File: src/rtl/multicycle_control.sv
// Control FSM for a multicycle MIPS-style datapath: sequences fetch, decode,
// execute, memory and write-back steps and drives the datapath control lines.
module multicycle_control (
  input  logic       clk,
  input  logic       reset,
  input  logic [5:0] op,
  input  logic       zero,
  input  logic       mem_ready,
  output logic [3:0] state,
  output logic       pc_write,
  output logic       ir_write,
  output logic       iord,
  output logic       mem_read,
  output logic       mem_write,
  output logic       reg_write,
  output logic       alu_src_a,
  output logic       zero_imm,
  output logic       instr_done,
  output logic       illegal_op,
  output logic [1:0] reg_dst,
  output logic [1:0] mem_to_reg,
  output logic [1:0] alu_src_b,
  output logic [1:0] pc_src,
  output logic [2:0] alu_op
);

  typedef enum logic [3:0] {
    S_FETCH  = 4'd0,
    S_DECODE = 4'd1,
    S_MEMADR = 4'd2,
    S_MEMRD  = 4'd3,
    S_MEMWB  = 4'd4,
    S_MEMWR  = 4'd5,
    S_EXEC   = 4'd6,
    S_ALUWB  = 4'd7,
    S_BRANCH = 4'd8,
    S_JUMP   = 4'd9,
    S_IEXEC  = 4'd10,
    S_IWB    = 4'd11,
    S_JAL    = 4'd12
  } state_t;

  localparam logic [5:0] OP_R    = 6'h00;
  localparam logic [5:0] OP_ADDI = 6'h08;
  localparam logic [5:0] OP_ANDI = 6'h0c;
  localparam logic [5:0] OP_ORI  = 6'h0d;
  localparam logic [5:0] OP_LUI  = 6'h0f;
  localparam logic [5:0] OP_LW   = 6'h23;
  localparam logic [5:0] OP_SW   = 6'h2b;
  localparam logic [5:0] OP_BEQ  = 6'h04;
  localparam logic [5:0] OP_BNE  = 6'h05;
  localparam logic [5:0] OP_J    = 6'h02;
  localparam logic [5:0] OP_JAL  = 6'h03;

  localparam logic [2:0] ALU_AND   = 3'b000;
  localparam logic [2:0] ALU_OR    = 3'b001;
  localparam logic [2:0] ALU_ADD   = 3'b011;
  localparam logic [2:0] ALU_SUB   = 3'b100;
  localparam logic [2:0] ALU_LUI   = 3'b101;
  localparam logic [2:0] ALU_JAL   = 3'b110;
  localparam logic [2:0] ALU_FUNCT = 3'b111;

  typedef struct packed {
    logic       pc_write;
    logic       ir_write;
    logic       iord;
    logic       mem_read;
    logic       mem_write;
    logic       reg_write;
    logic       alu_src_a;
    logic       zero_imm;
    logic       instr_done;
    logic       illegal_op;
    logic [1:0] reg_dst;
    logic [1:0] mem_to_reg;
    logic [1:0] alu_src_b;
    logic [1:0] pc_src;
    logic [2:0] alu_op;
  } ctrl_t;

  state_t     state_q, state_d;
  ctrl_t      ctrl, ctrl_out;
  logic [2:0] imm_alu_op;
  logic       imm_zero_ext;
  logic       branch_taken;
  logic       legal_op;

  always_comb begin
    imm_alu_op   = ALU_ADD;
    imm_zero_ext = 1'b0;
    case (op)
      OP_ANDI: begin imm_alu_op = ALU_AND; imm_zero_ext = 1'b1; end
      OP_ORI:  begin imm_alu_op = ALU_OR;  imm_zero_ext = 1'b1; end
      OP_LUI:  imm_alu_op = ALU_LUI;
      default: imm_alu_op = ALU_ADD;
    endcase
  end

  always_comb begin
    case (op)
      OP_R, OP_ADDI, OP_ANDI, OP_ORI, OP_LUI, OP_LW, OP_SW,
      OP_BEQ, OP_BNE, OP_J, OP_JAL: legal_op = 1'b1;
      default:                      legal_op = 1'b0;
    endcase
  end

  assign branch_taken = ((op == OP_BEQ) && zero) || ((op == OP_BNE) && !zero);

  // State register
  always_ff @(posedge clk) begin
    if (reset) state_q <= S_FETCH;
    else       state_q <= state_d;
  end

  // Next-state logic
  always_comb begin
    state_d = S_FETCH;
    case (state_q)
      S_FETCH:  state_d = mem_ready ? S_DECODE : S_FETCH;
      S_DECODE: begin
        case (op)
          OP_LW, OP_SW:                      state_d = S_MEMADR;
          OP_R:                              state_d = S_EXEC;
          OP_ADDI, OP_ANDI, OP_ORI, OP_LUI:  state_d = S_IEXEC;
          OP_BEQ, OP_BNE:                    state_d = S_BRANCH;
          OP_J:                              state_d = S_JUMP;
          OP_JAL:                            state_d = S_JAL;
          default:                           state_d = S_FETCH;
        endcase
      end
      S_MEMADR: state_d = (op == OP_SW) ? S_MEMWR : S_MEMRD;
      S_MEMRD:  state_d = mem_ready ? S_MEMWB : S_MEMRD;
      S_MEMWR:  state_d = mem_ready ? S_FETCH : S_MEMWR;
      S_EXEC:   state_d = S_ALUWB;
      S_IEXEC:  state_d = S_IWB;
      default:  state_d = S_FETCH;
    endcase
  end

  // Output logic; undefined state codes fall through to all-zero
  always_comb begin
    ctrl = '0;
    case (state_q)
      S_FETCH: begin
        ctrl.mem_read  = 1'b1;
        ctrl.alu_src_b = 2'b01;
        ctrl.alu_op    = ALU_ADD;
        ctrl.ir_write  = mem_ready;
        ctrl.pc_write  = mem_ready;
      end
      S_DECODE: begin
        ctrl.alu_src_b  = 2'b11;
        ctrl.alu_op     = ALU_ADD;
        ctrl.illegal_op = !legal_op;
        ctrl.instr_done = !legal_op;
      end
      S_MEMADR: begin
        ctrl.alu_src_a = 1'b1;
        ctrl.alu_src_b = 2'b10;
        ctrl.alu_op    = ALU_ADD;
      end
      S_MEMRD: begin
        ctrl.mem_read = 1'b1;
        ctrl.iord     = 1'b1;
      end
      S_MEMWB: begin
        ctrl.reg_write  = 1'b1;
        ctrl.mem_to_reg = 2'b01;
        ctrl.instr_done = 1'b1;
      end
      S_MEMWR: begin
        ctrl.mem_write  = 1'b1;
        ctrl.iord       = 1'b1;
        ctrl.instr_done = mem_ready;
      end
      S_EXEC: begin
        ctrl.alu_src_a = 1'b1;
        ctrl.alu_op    = ALU_FUNCT;
      end
      S_ALUWB: begin
        ctrl.reg_write  = 1'b1;
        ctrl.reg_dst    = 2'b01;
        ctrl.instr_done = 1'b1;
      end
      S_IEXEC: begin
        ctrl.alu_src_a = 1'b1;
        ctrl.alu_src_b = 2'b10;
        ctrl.alu_op    = imm_alu_op;
        ctrl.zero_imm  = imm_zero_ext;
      end
      S_IWB: begin
        ctrl.reg_write  = 1'b1;
        ctrl.alu_op     = imm_alu_op;
        ctrl.zero_imm   = imm_zero_ext;
        ctrl.instr_done = 1'b1;
      end
      S_BRANCH: begin
        ctrl.alu_src_a  = 1'b1;
        ctrl.alu_op     = ALU_SUB;
        ctrl.pc_src     = 2'b01;
        ctrl.pc_write   = branch_taken;
        ctrl.instr_done = 1'b1;
      end
      S_JUMP: begin
        ctrl.pc_src     = 2'b10;
        ctrl.pc_write   = 1'b1;
        ctrl.instr_done = 1'b1;
      end
      S_JAL: begin
        ctrl.pc_src     = 2'b10;
        ctrl.pc_write   = 1'b1;
        ctrl.reg_write  = 1'b1;
        ctrl.reg_dst    = 2'b10;
        ctrl.mem_to_reg = 2'b10;
        ctrl.alu_op     = ALU_JAL;
        ctrl.instr_done = 1'b1;
      end
      default: ctrl = '0;
    endcase
  end

  // Reset masks every strobe combinationally so an in-flight instruction cannot commit
  assign ctrl_out = reset ? '0 : ctrl;

  assign state      = state_q;
  assign pc_write   = ctrl_out.pc_write;
  assign ir_write   = ctrl_out.ir_write;
  assign iord       = ctrl_out.iord;
  assign mem_read   = ctrl_out.mem_read;
  assign mem_write  = ctrl_out.mem_write;
  assign reg_write  = ctrl_out.reg_write;
  assign alu_src_a  = ctrl_out.alu_src_a;
  assign zero_imm   = ctrl_out.zero_imm;
  assign instr_done = ctrl_out.instr_done;
  assign illegal_op = ctrl_out.illegal_op;
  assign reg_dst    = ctrl_out.reg_dst;
  assign mem_to_reg = ctrl_out.mem_to_reg;
  assign alu_src_b  = ctrl_out.alu_src_b;
  assign pc_src     = ctrl_out.pc_src;
  assign alu_op     = ctrl_out.alu_op;

endmodule

File: config.mk
export PLATFORM = asap7
export DESIGN_NAME = multicycle_control
export DESIGN_NICKNAME = d
export VERILOG_FILES = /design/src/rtl/multicycle_control.sv
export SDC_FILE = /design/constraint.sdc
export NUM_CORES = 1
export LEC_CHECK = 0
export BUFFER_PORTS_ARGS = -buffer_cell BUFx2_ASAP7_75t_R
export CAP_MARGIN = 40
export CORE_MARGIN = 0.75
export CORE_UTILIZATION = 52
export CORNER = TC
export CTS_CLUSTER_DIAMETER = 40
export DETAILED_ROUTE_END_ITERATION = 8
export PLACE_DENSITY = 0.92
export SLEW_MARGIN = 20
export SYNTH_ARGS = -nofsm -noshare
export SYNTH_HDL_FRONTEND = slang
export SYNTH_SLANG_ARGS = --single-unit
File: constraint.sdc
# times in ps, capacitances in fF
create_clock -name clk -period 270 [get_ports clk]
set_clock_uncertainty 15 [all_clocks]
set_input_delay 40.5 -clock clk [delete_from_list [all_inputs] [get_ports clk]]
set_output_delay 40.5 -clock clk [all_outputs]
set_load 0.5 [all_outputs]
# After elaboration in Yosys (flattened, before gate mapping)

Index checks and enable logic that the tools add are counted.

Flip-flop bits (word level): 4
Latch bits: 0
RAM bits: 0
Memory bits (read-only): 0
Bits of input ports: 10
Logic and storage cells: 69
Memories kept: 0

Add/sub/neg operators: 0
Multiply operators: 0
Divide/modulo/power cells: 0
Magnitude comparators: 0
Eq/ne operators: 22
Shift-type cells: 0
Mux-type cells: 25
Bitwise operators: 0
Reductions and logical operators: 21

Operators by type and width:

| kind                 | count |
|---|---|
| $pmux W4 S7          | 1 |
| $eq A6 B4 Y1 const B | 4 |
| $pmux W4 S6          | 1 |
| $mux W21             | 1 |
| $eq A4 B4 Y1 const B | 5 |
| $eq A4 B3 Y1 const B | 4 |
| $reduce_or A2 Y1     | 8 |
| $pmux W3 S5          | 1 |
| $eq A6 B2 Y1 const B | 2 |
| $eq A6 B3 Y1 const B | 2 |
| $eq A6 B6 Y1 const B | 2 |
| $pmux W2 S2          | 3 |
| $reduce_or A4 Y1     | 3 |
| $mux W1              | 11 |
| $reduce_or A11 Y1    | 1 |
| $mux W3              | 3 |
| $pmux W3 S3          | 1 |
| $eq A4 B2 Y1 const B | 2 |
| $logic_not A6 Y1     | 1 |
| $pmux W1 S3          | 2 |
| $pmux W2 S3          | 1 |
| $reduce_or A6 Y1     | 1 |
| $eq A4 B1 Y1 const B | 1 |
| $logic_not A4 Y1     | 1 |
| other kinds (4)      | 6 |

# Longest topological paths before layout

Gate-level depths: netlist of run 1.

Depth in word-level cells: 6
Mapped depth: 6

# Worst setup path before layout of run 1

No wires, ideal clock.

Path kind: register to output
Start point: register state_q[0] (netlist: state[0])
End point: output pc_write
Arrival time: 193.7 ps
Required time: 214.5 ps
Setup slack: 20.8 ps
Cell stages (with the launch flop): 6
Buffers on the path: 2
Path through: DFFHQNx1 > BUFx3 > BUFx2 > NOR2x1 > OA21x2 > OA21x2

Cells in the longest elaborated chain, start to end: 4
Elaborated cells on any way between the ends: 7

Ends and longest elaborated chain:

| what                              | line | source |
|---|---|---|
| start: declaration                | 81   | `state_t state_q, state_d;` |
| start signal: assignment          | 112  | `else state_q <= state_d;` |
| $eq A4 B4 Y1                      | 143  | `case (state_q)` |
| $reduce_or A2 Y1 (no source line) | --   |  |
| $pmux W1 S3 *                     | 143  |  |
| $mux W21 *                        | 223  | `assign ctrl_out = reset ? '0 : ctrl;` |
| end: declaration                  | 10   | `output logic pc_write,` |

Mark *: on every way between the ends. The rest lies on a longest branch, timed or not.

# Worst setup path in the final report of run 1

Start point: register state_q[3] (netlist: state[3])
End point: output pc_write

Same word-level chain as after synthesis.

==> flow_metrics.env, run 1 <==
export IMPL_row_count=18
export IMPL_grt_pass1_vias=1477
export IMPL_cp_arrival_ps=238
export IMPL_p_int_uw=53.2
export IMPL_setup_tns_final_ps=-183
export IMPL_core_um2=24.9
export IMPL_vias_per_cell=7.13
export IMPL_grt_util_all_layers_pct=11.4
export IMPL_ys_ff_latch=4
export IMPL_vias=1641
export IMPL_path_clk_slew_ps=9
export IMPL_worst_slew_pin_slew_ps=56.5
export IMPL_hold_start="op[4]"
export IMPL_slew_viol_final=0
export IMPL_outcome="finished, violations left"
export IMPL_synth_compound_area_share_pct=26.7
export IMPL_synth_flop_cell="DFFHQNx1"
export IMPL_groute_layer_m4_usage_pct=2.05
export IMPL_reg2reg_depth=6
export IMPL_clkPwrFrac_pct=22.1
export IMPL_p_comb_share_pct=54.7
export IMPL_gr_usage_m2_pct=22.7
export IMPL_use_m3_pct=27.1
export IMPL_maxCapViolCount=0
export IMPL_violations="negative setup slack"
export IMPL_synth_cells=134
export IMPL_async_reset_ff_share_pct=0
export IMPL_hp_class="in2reg"
export IMPL_clock_sinks=4
export IMPL_grt_first_pass_wirelength_um=648
export IMPL_ios=35
export IMPL_synth_comb_area_leader="simple AND/OR/NAND/NOR gates"
export IMPL_io_buffers=34
export IMPL_synth_cell_types=32
export IMPL_drt_iter0_markers=46
export IMPL_ant_nets=0
export IMPL_fp_dieH_um=6.68
export IMPL_fin_crit_sh_pct=109
export IMPL_swShare_pct=34.8
export IMPL_drt_pre_antenna_iters=4
export IMPL_gp_congestion=0.531
export IMPL_worst_path_stages=6
export IMPL_die_w_um=6.68
export IMPL_routedWlPerCell_um=2.00
export IMPL_pwr_density_cell_nw_per_um2=3840
export IMPL_setup_ws_ps=-23.9
export IMPL_peakVddDrop_v=0.00395
export IMPL_route_detailed_drc=0
export IMPL_largest_reg_flops=4
export IMPL_slowest_stage="DFFHQNx1"
export IMPL_cts_buffers=3
export IMPL_antenna_cells=0
export IMPL_gr_total_overflow=0
export IMPL_synth_simple_gate_area_share_pct=45.8
export IMPL_critPathMaxFanout=4
export IMPL_hold_violations=0
export IMPL_crit_reg2reg_capture="state[1]$_SDFF_PP0_"
export IMPL_grt_max_degree=24
export IMPL_h_tree_depth=1
export IMPL_insertion_delay_ps=34
export IMPL_finalCriticalPeriod_ps=294
export IMPL_hold_buffers=0
export IMPL_seq_power_share_pct=23.3
export IMPL_syn_area_um2=13.9
export IMPL_switchingPower_uw=28.4
export IMPL_critPathMaxStageDelay_ps=63
export IMPL_syn_to_final_growth_pct=52.5
export IMPL_drive_gt1_share_pct=60.8
export IMPL_path_delay_family="flip-flops"
export IMPL_design_die_area_um2=44.6
export IMPL_start_util_pct=55.9
export IMPL_crit_path_end_kind="output port"
export IMPL_holdPathEnd="state[1]$_SDFF_PP0_"
export IMPL_synthAdderAreaFrac_pct=0
export IMPL_yosysWarnings=1
export IMPL_whs_ps=53.3
export IMPL_start_kind="flip-flop"
export IMPL_path_cells="INVx2 > AND2x4 > AND4x1 > AO32x1 > OA21x2 > BUFx3"
export IMPL_cts_root_buffer="BUFx2"
export IMPL_slew_headroom_pct=82.4
export IMPL_setup_violations_final=16
export IMPL_cts_buffer_depth=2
export IMPL_holdPathStages=4
export IMPL_postSynthAreaPerCell_um2=0.104
export IMPL_syn_num_nets=144
export IMPL_cts_tree="built"
export IMPL_p_leak_nw=27.3
export IMPL_required_ps=215
export IMPL_synth_xor_area_share_pct=4.60
export IMPL_synth_seq_area_share_pct=8.37
export IMPL_crit_type="reg2out"
export IMPL_rr_startpoint="state[2]$_SDFF_PP0_"
export IMPL_r2r_slack_ps=-0.8
export IMPL_post_dp_hpwl_um=284
export IMPL_fmax_ghz=3.40
export IMPL_grt_busiest_layer="M3"
export IMPL_path_buf_inv=2
export IMPL_wl_um=460
export IMPL_nets=206
export IMPL_rsz0062_at_grt="yes"
[worst max-delay path by stage]
stage	from	end	slack [ps]
2_1_floorplan	state[0]$_SDFF_PP0_	pc_write	21
3_3_place_gp	op[5]	alu_op[0]	4
3_5_place_dp	op[5]	alu_op[0]	0.9
4_1_cts	state[2]$_SDFF_PP0_	reg_write	-21
5_1_grt	state[3]$_SDFF_PP0_	pc_write	-30
6_report	state[3]$_SDFF_PP0_	pc_write	-24
[power by group through the flow]
| stage | Clock (mW) | Combinational (mW) | Sequential (mW) |
|---|---|---|---|
| CTS | 0.0176 | 0.0399 | 0.0189 |
| global route | 0.0187 | 0.0462 | 0.0191 |
| global placement | 0 | 0.0352 | 0.0192 |
| floorplan | 0 | 0.0254 | 0.0194 |
| detailed placement | 0 | 0.0360 | 0.0192 |
| finish | 0.0180 | 0.0446 | 0.0190 |
[cell usage in the layout (no fill, tap or decap), drive strengths merged]
cell type	netlist	routed
INV	13	13
NAND3	1	1
NAND2	9	9
OR3	8	8
OAI22	1	1
AOI21	2	2
OR2	3	3
AO32	3	3
OA21	11	11
DFFHQN	4	4
NOR2	7	7
AO21	11	11
OA211	4	4
AO33	1	1
AO221	2	2
OR4	3	3
NOR3	1	1
AND2	12	12
XNOR2	2	2
BUF	12	72
AND5	2	2
OR5	1	1
AND3	13	13
AND4	6	6
XOR2	2	2
[per-layer routing]
layer	share of wire, %	vias up	wire (µm)
M3	54	171	248
M6	0	0	0
M2	32	847	147
M4	11	24	50
M5	2.8	0	13
M7	0	-	0
M1	-	599	-
[through the flow]
stage          std cells  utilization, %  setup slack, ps  instance area [µm²]  total power, mW
3_5_place_dp         205            70.2            0.923                 17.5           0.0553
5_1_grt              230            85.3            -29.8                 21.3           0.0839
2_1_floorplan        134               -             20.8                 13.9           0.0448
3_3_place_gp         205            70.2             4.01                 17.5           0.0544
6_report             230            85.3            -23.9                 21.3           0.0817
4_1_cts              222            78.6            -21.1                 19.6           0.0764
[cell type report]
cell class / instances / area (µm²)
repair buffers: 69 / 6.71
multi-input cells: 105 / 11.4
inverters: 13 / 0.714
fillers: 102 / 3.67
well taps: 36 / 1.05
clock buffers: 3 / 0.219
flip-flops and latches: 4 / 1.18
[worst min-delay path, delay by kind of cell]
family / cells / cell delay [ps]
buffers and inverters: 1 / 17
and+or+nand+nor: 1 / 17
AOI/OAI and AO/OA: 2 / 38
[logic make-up after synthesis]
| kind of cell | after synthesis |
|---|---|
| buffers and inverters | 25 |
| XOR/XNOR | 4 |
| AND/OR/NAND/NOR | 66 |
| AO/OA/AOI/OAI | 35 |
| flip-flops | 4 |
[synth_stat cells, types with 2 or more instances]
master | count | share of area [%]
OR3x1 | 8 | 5.0
INVx2 | 2 | 0.84
AO32x1 | 3 | 2.5
OA21x2 | 11 | 8.1
NOR2x1 | 7 | 4.4
OA211x2 | 4 | 3.3
DFFHQNx1 | 4 | 8.4
AND4x1 | 6 | 4.4
OR4x1 | 3 | 2.2
NAND2x1 | 9 | 5.6
AO221x1 | 2 | 2.1
OR2x2 | 3 | 1.9
BUFx6f | 2 | 2.1
BUFx2 | 3 | 1.6
XOR2x2 | 2 | 2.3
AND3x1 | 13 | 8.2
INVx1 | 10 | 3.1
AND2x2 | 10 | 6.3
AOI21x1 | 2 | 1.7
BUFx3 | 5 | 3.1
AND2x4 | 2 | 2.1
AND5x1 | 2 | 1.7
AO21x1 | 11 | 6.9
XNOR2x2 | 2 | 2.3
[what timing repair did]
action	4_1_cts	5_1_grt
hold endpoints to repair	0	0
resized for setup	21	22
setup endpoints to repair	11	20
setup buffers	14	7
gates cloned	0	1
pin swaps	10	10
(Power assumes the default switching activity.)
==> inputs of run 2 (changes only) <==
Settings changed: CELL_PAD_IN_SITES_DETAIL_PLACEMENT set to 0, CELL_PAD_IN_SITES_GLOBAL_PLACEMENT set to 1, CORE_UTILIZATION 52 to 38, PLACE_DENSITY 0.92 to 0.84.
==> flow_metrics.env, run 2 (same netlist as run 1, synthesis figures left out) <==
export IMPL_nets=201
export IMPL_syn_to_final_growth_pct=44.7
export IMPL_path_cells="INVx2 > AND2x4 > AND4x1 > AO32x1 > OA21x2 > BUFx2"
export IMPL_cts_tree="built"
export IMPL_path_delay_family="flip-flops"
export IMPL_cts_buffer_depth=2
export IMPL_fill_cells=217
export IMPL_routedWlPerCell_um=1.66
export IMPL_required_ps=215
export IMPL_design_die_area_um2=57.1
export IMPL_slew_viol_final=0
export IMPL_hold_violations=0
export IMPL_r2r_slack_ps=-12
export IMPL_whs_ps=51.7
export IMPL_die_w_um=7.56
export IMPL_pre_cts_slack_ps=0.946
export IMPL_critPathMaxStageDelay_ps=58
export IMPL_vias=1492
export IMPL_peakVddDrop_v=0.00155
export IMPL_core_um2=35.9
export IMPL_mostFrequentLayoutCells="BUFx2 (29), BUFx3 (27), AND3x1 (13)"
export IMPL_setup_violations_final=12
export IMPL_dpl_cell_area_um2=17.7
export IMPL_hold_buffers=0
export IMPL_violations="negative setup slack"
export IMPL_cts_buffers=3
export IMPL_start_util_pct=38.8
export IMPL_cp_arrival_ps=233
export IMPL_start_kind="flip-flop"
export IMPL_row_count=22
export IMPL_gr_total_overflow=0
export IMPL_antenna_cells=0
export IMPL_finalCriticalPeriod_ps=288
export IMPL_outcome="finished, violations left"
export IMPL_critPathMaxFanout=5
export IMPL_pwr_density_cell_nw_per_um2=3890
export IMPL_route_detailed_drc=0
export IMPL_grt_pass1_vias=1342
export IMPL_path_buf_inv=2
export IMPL_fp_dieH_um=7.56
export IMPL_ant_nets=0
export IMPL_h_tree_depth=1
export IMPL_path_clk_slew_ps=10
export IMPL_fin_crit_sh_pct=107
export IMPL_insertion_delay_ps=34
export IMPL_gr_usage_m2_pct=16.4
export IMPL_grt_max_degree=14
export IMPL_worst_slew_pin_slew_ps=58.7
export IMPL_cts_root_buffer="BUFx2"
export IMPL_wl_um=386
export IMPL_final_common_cell="BUFx2"
export IMPL_rsz0062_at_grt="yes"
export IMPL_setup_tns_final_ps=-149
export IMPL_io_buffers=34
export IMPL_hp_class="in2reg"
export IMPL_fin_area_um2=20.2
export IMPL_gp_congestion=0.501
export IMPL_largest_reg_flops=4
export IMPL_grt_busiest_layer="M3"
export IMPL_use_m3_pct=17.6
export IMPL_drive_gt1_share_pct=57.1
export IMPL_slew_headroom_pct=81.7
export IMPL_post_dp_hpwl_um=275
export IMPL_seqCellArea_um2=1.17
export IMPL_ios=35
export IMPL_groute_layer_m4_usage_pct=2.26
export IMPL_grt_util_all_layers_pct=7.98
export IMPL_setup_ws_ps=-18.4
export IMPL_fmax_ghz=3.47
export IMPL_drt_pre_antenna_iters=3
export IMPL_grt_first_pass_wirelength_um=599
export IMPL_slowest_stage="DFFHQNx1"
export IMPL_multi_input_area_um2=10.9
export IMPL_vias_per_cell=6.40
export IMPL_clock_sinks=4
export IMPL_maxCapViolCount=0
export IMPL_p_leak_nw=24.3
export IMPL_drt_iter0_markers=24
export IMPL_crit_path_end_kind="output port"
export IMPL_crit_type="reg2out"
[run 2: cell count changes in the layout (fill, tap and decap cells not counted), moves of 2 or more]
cell / previous run / this run
BUFx3: 36 / 27
BUFx2: 21 / 29
AND3x1: 11 / 13
AND3x4: 2 / 0
BUFx4f: 2 / 0
NAND2x1: 7 / 9
NAND2x2: 2 / 0
[run 2: tightest hold or removal path: stages]
cell	delay (ps)
BUFx2	16
OR3x1	17
OAI22x1	8
OA211x2	30
[run 2: worst paths after layout]
path / from / to / depth (start not counted)
max: state[3]$_SDFF_PP0_ / pc_write / 6
min: op[4] / state[1]$_SDFF_PP0_ / 4
max reg2reg: state[3]$_SDFF_PP0_ / state[2]$_SDFF_PP0_ / 8
min reg2reg: state[3]$_SDFF_PP0_ / state[2]$_SDFF_PP0_ / 3
[run 2: cell type report]
class | instances | area share, %
Tap cell | 44 | 6.36
Inverter | 13 | 3.54
Clock buffer | 3 | 1.08
Sequential cell | 4 | 5.78
Multi-Input combinational cell | 105 | 54.2
Timing Repair Buffer | 64 | 29.1
[run 2: through the flow]
stage | power, mW | util [%] | cells
after global routing | 0.0816 | 56.1 | 233
after floorplan | 0.0448 | - | 134
after global placement | 0.0545 | 49.1 | 212
final | 0.0785 | 56.1 | 233
after detailed placement | 0.0549 | 49.1 | 212
after CTS | 0.0765 | 53.2 | 225
[run 2: timing repair]
item,4_1_cts,5_1_grt
setup buffers,9,7
gates resized for setup,10,13
gates cloned,1,1
setup endpoints to repair,13,16
pin swaps,1,9
[run 2: power breakdown]
part | internal [mW] | switching, mW | total (mW)
logic | 0.0222 | 0.0194 | 0.0417
clock network | 0.0111 | 0.00666 | 0.0178
registers | 0.0184 | 0.000578 | 0.0190
[run 2: layer usage]
layer | part of all wire, % | wire length, µm
M5 | 2.3 | 9
M6 | 0 | 0
M7 | 0 | 0
M4 | 11 | 44
M2 | 34 | 130
M3 | 52 | 202
